## src/rtl/dpram_pkg.sv

```systemverilog
// Shared definitions for the dual-port RAM and the copy engine that drives it.
// Default geometry matches the team's dpram instance.
package dpram_pkg;

    localparam int DPRAM_DATA_WIDTH = 8;
    localparam int DPRAM_ADDR_WIDTH = 4;

    typedef enum logic [1:0] {
        IDLE  = 2'd0,
        RUN   = 2'd1,
        DRAIN = 2'd2,
        DONE  = 2'd3
    } copy_state_t;

endpackage

```

## src/rtl/dpram_copy_engine.sv

```systemverilog
// Block copy inside one dpram: one read and one write per cycle, with memmove
// direction choice, XOR checksum of the moved words, and early abort.
module dpram_copy_engine
    import dpram_pkg::*;
#(
    parameter int DATA_WIDTH = DPRAM_DATA_WIDTH,
    parameter int ADDR_WIDTH = DPRAM_ADDR_WIDTH
) (
    input  logic                  clk,
    input  logic                  reset,
    input  logic                  start,
    input  logic                  abort,
    input  logic [ADDR_WIDTH-1:0] src_addr,
    input  logic [ADDR_WIDTH-1:0] dst_addr,
    input  logic [ADDR_WIDTH:0]   len,
    output logic                  busy,
    output logic                  done,
    output logic                  aborted,
    output logic [DATA_WIDTH-1:0] checksum,
    output logic                  rd_en,
    output logic [ADDR_WIDTH-1:0] rd_addr,
    output logic                  wr_en,
    output logic [ADDR_WIDTH-1:0] wr_addr,
    output logic [DATA_WIDTH-1:0] data_in,
    input  logic [DATA_WIDTH-1:0] data_out,
    output copy_state_t           dbg_state
);

    localparam logic [ADDR_WIDTH:0] DEPTH_LEN = {1'b1, {ADDR_WIDTH{1'b0}}};
    localparam logic [ADDR_WIDTH:0] ONE_LEN   = (ADDR_WIDTH+1)'(1);

    copy_state_t           state_q, state_d;
    logic                  desc_q, desc_d;
    logic [ADDR_WIDTH:0]   cnt_q, cnt_d;
    logic [ADDR_WIDTH-1:0] rd_addr_q, rd_addr_d;
    logic [ADDR_WIDTH-1:0] wr_addr_q, wr_addr_d;
    logic                  rd_en_q, rd_en_d;
    logic                  wr_en_q, wr_en_d;
    logic                  busy_q, busy_d;
    logic                  done_q, done_d;
    logic                  aborted_q, aborted_d;
    logic [DATA_WIDTH-1:0] checksum_q, checksum_d;

    logic [ADDR_WIDTH:0]   len_eff;
    logic [ADDR_WIDTH-1:0] last_off;
    logic [ADDR_WIDTH-1:0] step;

    always_comb begin
        state_d    = state_q;
        desc_d     = desc_q;
        cnt_d      = cnt_q;
        rd_addr_d  = rd_addr_q;
        wr_addr_d  = wr_addr_q;
        aborted_d  = aborted_q;
        checksum_d = checksum_q;
        len_eff    = (len > DEPTH_LEN) ? DEPTH_LEN : len;
        last_off   = ADDR_WIDTH'(len_eff - ONE_LEN);
        step       = desc_q ? '1 : ADDR_WIDTH'(1);

        // Write stage: the word read last cycle lands now; advance the write pointer.
        if (wr_en_q) begin
            checksum_d = checksum_q ^ data_out;
            wr_addr_d  = wr_addr_q + step;
        end

        case (state_q)
            IDLE: begin
                if (start) begin
                    desc_d     = dst_addr > src_addr;
                    cnt_d      = len_eff;
                    aborted_d  = 1'b0;
                    checksum_d = '0;
                    rd_addr_d  = (dst_addr > src_addr) ? src_addr + last_off : src_addr;
                    wr_addr_d  = (dst_addr > src_addr) ? dst_addr + last_off : dst_addr;
                    // An empty copy still spends one busy cycle so done lands in cycle 2.
                    state_d    = (len_eff == '0) ? DRAIN : RUN;
                end
            end
            RUN: begin
                rd_addr_d = rd_addr_q + step;
                cnt_d     = cnt_q - ONE_LEN;
                if (abort) begin
                    aborted_d = 1'b1;
                    state_d   = DRAIN;
                end else if (cnt_q == ONE_LEN) begin
                    state_d = DRAIN;
                end
            end
            DRAIN:   state_d = DONE;
            DONE:    state_d = IDLE;
            default: state_d = IDLE;
        endcase

        rd_en_d = (state_d == RUN);
        wr_en_d = rd_en_q;
        busy_d  = (state_d == RUN) || (state_d == DRAIN);
        done_d  = (state_d == DONE);
    end

    always_ff @(posedge clk) begin
        if (!reset) begin
            state_q    <= IDLE;
            desc_q     <= 1'b0;
            cnt_q      <= '0;
            rd_addr_q  <= '0;
            wr_addr_q  <= '0;
            rd_en_q    <= 1'b0;
            wr_en_q    <= 1'b0;
            busy_q     <= 1'b0;
            done_q     <= 1'b0;
            aborted_q  <= 1'b0;
            checksum_q <= '0;
        end else begin
            state_q    <= state_d;
            desc_q     <= desc_d;
            cnt_q      <= cnt_d;
            rd_addr_q  <= rd_addr_d;
            wr_addr_q  <= wr_addr_d;
            rd_en_q    <= rd_en_d;
            wr_en_q    <= wr_en_d;
            busy_q     <= busy_d;
            done_q     <= done_d;
            aborted_q  <= aborted_d;
            checksum_q <= checksum_d;
        end
    end

    // The RAM's registered read port feeds the write port directly; gating on
    // wr_en keeps data_in at zero whenever no write is in flight.
    assign data_in   = wr_en_q ? data_out : '0;
    assign busy      = busy_q;
    assign done      = done_q;
    assign aborted   = aborted_q;
    assign checksum  = checksum_q;
    assign rd_en     = rd_en_q;
    assign rd_addr   = rd_addr_q;
    assign wr_en     = wr_en_q;
    assign wr_addr   = wr_addr_q;
    assign dbg_state = state_q;

endmodule

```

## config.mk

```make
export PLATFORM = asap7
export DESIGN_NAME = dpram_copy_engine
export DESIGN_NICKNAME = d
export VERILOG_FILES = /design/src/rtl/dpram_pkg.sv /design/src/rtl/dpram_copy_engine.sv
export SDC_FILE = /design/constraint.sdc
export NUM_CORES = 1
export LEC_CHECK = 0
export ABC_AREA = 1
export BUFFER_PORTS_ARGS = -buffer_cell BUFx2_ASAP7_75t_R
export CAP_MARGIN = 10
export CELL_PAD_IN_SITES_DETAIL_PLACEMENT = 1
export CELL_PAD_IN_SITES_GLOBAL_PLACEMENT = 2
export CORE_MARGIN = 0.75
export CORE_UTILIZATION = 31
export CORNER = BC
export DETAILED_ROUTE_END_ITERATION = 8
export MAX_ROUTING_LAYER = M5
export PLACE_DENSITY = 0.89
export SETUP_SLACK_MARGIN = 40.0
export SLEW_MARGIN = 25
export SYNTH_ARGS = -nofsm -noshare
export SYNTH_HDL_FRONTEND = slang
export SYNTH_SLANG_ARGS = --single-unit
```

## constraint.sdc

```tcl
# times in ps, capacitances in fF
create_clock -name clk -period 180 [get_ports clk]
set_clock_uncertainty 20 [all_clocks]
set_input_delay 9 -clock clk [delete_from_list [all_inputs] [get_ports clk]]
set_output_delay 9 -clock clk [all_outputs]
set_load 2 [all_outputs]
```

* Word level (Yosys, flattened, before mapping)
Cells that the tools add are included.
W data, S select, Z words.
** Operators by class
- $add $sub $neg :: 6
- Order comparisons :: 2
- Equal/unequal tests :: 9
- Mux-type cells :: 23
- Bitwise gates (word level) :: 1
- Reductions and logical operators :: 7
** Operators with widths (count)
- $mux W8 :: 4
- $mux W4 :: 7
- $add A4 B4 Y4 :: 4
- $mux W5 :: 2
- $pmux W5 S2 :: 1
- $eq A2 B2 Y1 const B :: 4
- $mux W2 :: 4
- $pmux W2 S4 :: 1
- $pmux W4 S2 :: 1
- $xor A8 B8 Y8 :: 1
- $eq A5 B1 Y1 const B :: 1
- $gt A5 B5 Y1 const B :: 1
- $logic_not A5 Y1 :: 1
- $sub A5 B1 Y5 const B :: 1
- $eq A2 B1 Y1 const B :: 2
- $gt A4 B4 Y1 :: 1
- $ne A2 B2 Y1 const B :: 2
- $reduce_and A2 Y1 :: 2
- $sub A4 B1 Y4 const B :: 1
- $reduce_and A3 Y1 :: 1
- $logic_not A2 Y1 :: 1
- $mux W1 :: 2
- $pmux W1 S2 :: 1
- $reduce_bool A2 Y1 :: 1
- $logic_or A1 B1 Y1 :: 1
** Storage, ports and cells
- Register bits :: 29
- Input port bits :: 25
- Output and inout port bits :: 31
- Logic and storage cells :: 59

* Logic depth before layout (Yosys ltp)
- Depth after elaboration :: 8
- Gate-level depth with buffers :: 12
- Gate-level depth less buffers :: 11

* Worst setup path before layout
Ideal clock, no wire load.
- Kind :: flip-flop to flip-flop
- Start :: register state_q[0] (netlist: dbg_state[0])
- End :: register wr_addr_q[2] (netlist: wr_addr[2])
- Setup time :: 15.4 ps
- Arrival :: 158.3 ps
- Data required time :: 144.6 ps
- Setup slack :: -13.7 ps
- Stages on the path, launching flop included :: 7
- Clock period less this slack :: 193.7 ps
- Path through :: DFFHQNx1 -> INVx1 -> OR3x1 -> BUFx4f -> AND2x2 -> AO21x1 -> AOI21x1
** On the way
- Cells in the longest elaborated chain, start to end :: 2
** RTL lines
- from (decl) :: RTL line dpram_copy_engine.sv:32 : copy_state_t state_q, state_d;
- from (signal assigned) :: RTL line dpram_copy_engine.sv:114 : state_q <= state_d;
- $logic_not A2 Y1 :: RTL line dpram_copy_engine.sv:66 : case (state_q)
- $mux W4 :: RTL line dpram_copy_engine.sv:66
- to (signal assigned) :: RTL line dpram_copy_engine.sv:118 : wr_addr_q <= wr_addr_d;
- to (decl) :: RTL line dpram_copy_engine.sv:36 : logic [ADDR_WIDTH-1:0] wr_addr_q, wr_addr_d;
Every way passes these cells.
A chain may end at the register's enable or synchronous reset.

* Worst setup path after layout
- Start :: register state_q[1] (netlist: dbg_state[1])
- End :: register wr_addr_q[1] (netlist: wr_addr[1])
Same word-level chain as after synthesis.

==> reports/metrics.yaml <==
vias: 2868
grt_pass1_wl_um: 1383
slew-limit-headroom_pct: 86.63
grt_pass1_vias: 3040
die_x_um: 11.74
diodes: 0
area_growth_pct: 54.73
track_usage_pct: 10.26
setup_viol_count_final: 0
initial_core_util_pct: 31.90
clkPwrFrac_pct: 25.1
drt_iter0_markers: 31
fillers: 756
r2r-start: "dbg_state[1]"
final_cell_count_no_fill: 512
synth.yosys.warnings: 1
overflow: 0
holdPathEnd: "cnt_q[2]"
rows: 37
hold_violations: 0
netSwitchingFraction_pct: 32.91
ir_drop_v: 0.007806
synthCells: 284
fmax_mhz: 5741
drive_gt1_share_pct: 56.16
placed_area_um2: 42.21
fp.coreArea_um2: 102.0
port_buffers: 55
route.detailed.drc: 0
hold_slack_ps: 1.002
routedWlPerCell_um: 1.668
dr.pass1.iters: 2
path_clk_slew_ps: 24
cp.arrival_ps: 184
drt-total-wl_um: 854
p_leak_nw: 35.68
synth_largest_area_cell: "DFFHQNx1"
comb_power_share_pct: 47.0
pre_cts_ws_ps: -18.29
seq_area_um2: 8.500
crit_fanout: 6
holdCritStartpoint: "len[2]"
yosys-top-cells-area: "DFFHQNx1 (26%), NAND2x1 (7.5%), AOI21x1 (7.2%)"
clockBufferDepth: 2
finish.utilization_pct: 49.36
intPower_mw: 0.7523
worstMarginPinSlew_ps: 42.78
avgViaCountPerCell: 5.602
ys_types: 35
cts_buffers: 5
final_max_slew_viol_count: 0
dpl.hpwl_um: 639.3
async_flop_share_pct: 0
outcome: "finished clean"
p_per_area_mw_per_mm2: 22280
criticalPathCategory: "flip-flop to flip-flop"
grt_max_degree: 12
multi_input_area_um2: 21.51
critPathLaunchType: "flip-flop"
cts-htree-levels: 2
synth_top_area_share_pct: 26.00
hp-class: "primary input to flip-flop"
dieArea_um2: 137.9
nets: 464
gp_congestion: 0.5902
synthFlopType: "DFFHQNx1"
io_pins: 56
fin_setup_tns_ps: 0
power.total_mw: 1.121
ant_nets: 0
synthesis.nets: 311
synth-seq-cells: 29
fin_crit_sh_pct: 96.77
worstHoldPathCells: 5
chipHeight_um: 11.74
fin_ws_ps: 5.813
reg2regPathDepth: 6
cts-root-buf: "BUFx2"
clk_latency_ps: 38
maxCapViolations: 0
finalCriticalPeriod_ps: 174.2
worstReg2RegEnd: "wr_addr[1]"
syn_area_um2: 32.53
dp_cells: 448
cts_sinks: 29
ys_seq_area_share_pct: 26.00
r2r_slack_ps: 6
rsz0062_at_grt: "yes"
cts_tree: "done"
syn_avg_cell_area_um2: 0.1145
cp.required_ps: 190
p_switching_mw: 0.3690
crit_path_end_kind: "flip-flop"
p_seq_share_pct: 27.8
stdcell_area_um2: 50.33
[Yosys cell counts, types with 2 or more instances]
cell	instances
INVx1	50
DFFHQNx1	29
NAND2x1	28
AND2x2	26
AOI21x1	20
NOR2x1	20
AO21x1	19
OAI21x1	17
OA21x2	12
XOR2x2	11
AND3x1	7
AO32x1	5
BUFx2	4
NAND3x1	4
INVx2	3
NAND2x2	3
XNOR2x2	3
BUFx4f	2
FAx1	2
INVx3	2
OR4x1	2
XOR2x1	2
[power by group through the flow]
stage | clock network (mW) | registers [mW] | logic [mW]
3_3_place_gp | 0 | 0.320 | 0.436
3_5_place_dp | 0 | 0.321 | 0.441
2_1_floorplan | 0 | 0.323 | 0.319
5_1_grt | 0.293 | 0.314 | 0.551
6_report | 0.282 | 0.312 | 0.528
4_1_cts | 0.284 | 0.312 | 0.510
[cell families (layout without fill, tap and decap cells)]
| group | Yosys count | in the layout | synth area share, % |
|---|---|---|---|
| compound gates | 78 | 78 | 26.31 |
| xor+xnor | 17 | 17 | 8.516 |
| fa+ha+maj | 2 | 2 | 1.255 |
| buf+inv | 64 | 218 | 10.67 |
| flops | 29 | 29 | 26.00 |
| simple gates | 94 | 94 | 27.25 |
[sequential cells by signal, indices dropped and copies added (netlist names), 2 cells and up]
| register | cells |
|---|---|
| checksum | 8 |
| cnt_q | 5 |
| dbg_state | 2 |
| rd_addr | 4 |
| wr_addr | 4 |
[critical path, stage by stage (launching register included)]
cell,delay (ps)
DFFHQNx1,44
INVx2,7
OR3x2,32
BUFx6f,18
AO21x1,16
AO21x1,19
AOI21x1,9
[cell usage in the layout (no fill, tap or decap), types with 12 or more instances in the layout]
master,n
BUFx6f,26
INVx1,39
AO21x1,18
INVx2,12
OA21x2,12
NAND2x1,24
OAI21x1,17
AND2x2,17
NOR2x1,18
BUFx3,59
BUFx2,73
AOI21x1,20
DFFHQNx1,26
[what timing repair did]
action / in CTS / in global routing
hold buffers: 26 / 1
setup buffers: 19 / 9
setup endpoints to repair: 45 / 48
resized for setup: 66 / 5
endpoints found under the hold margin: 23 / 1
gates cloned: 1 / 0
pin swaps: 11 / 8
[per-layer routing]
layer	up-vias	GRT usage, %	routed length, um
M1	1199	-	-
M2	1552	15.60	326
M3	90	18.93	469
M4	27	1.609	41
M5	0	1.517	17
M6	0	-	0
M7	-	-	0
[layout make-up]
cell class	count	area share [%]
tap	74	4.287
inverter	56	5.823
multi-input combinational	191	42.73
clock buffer	8	2.520
timing repair inverter	1	0.1159
timing repair buffer	153	27.64
sequential	29	16.89
[how the worst max path moves through the flow]
stage | start | end | slack [ps] | depth (start not counted)
global placement | len[4] | wr_addr[3] | -14 | 11
CTS | dbg_state[1] | wr_addr[1] | 5 | 6
floorplan | dbg_state[0] | wr_addr[1] | -2 | 6
global route | dbg_state[1] | wr_addr[1] | 0.8 | 6
detailed placement | len[4] | wr_addr[3] | -18 | 11
finish | dbg_state[1] | wr_addr[1] | 6 | 6
Power figures use the tool's default switching activity.
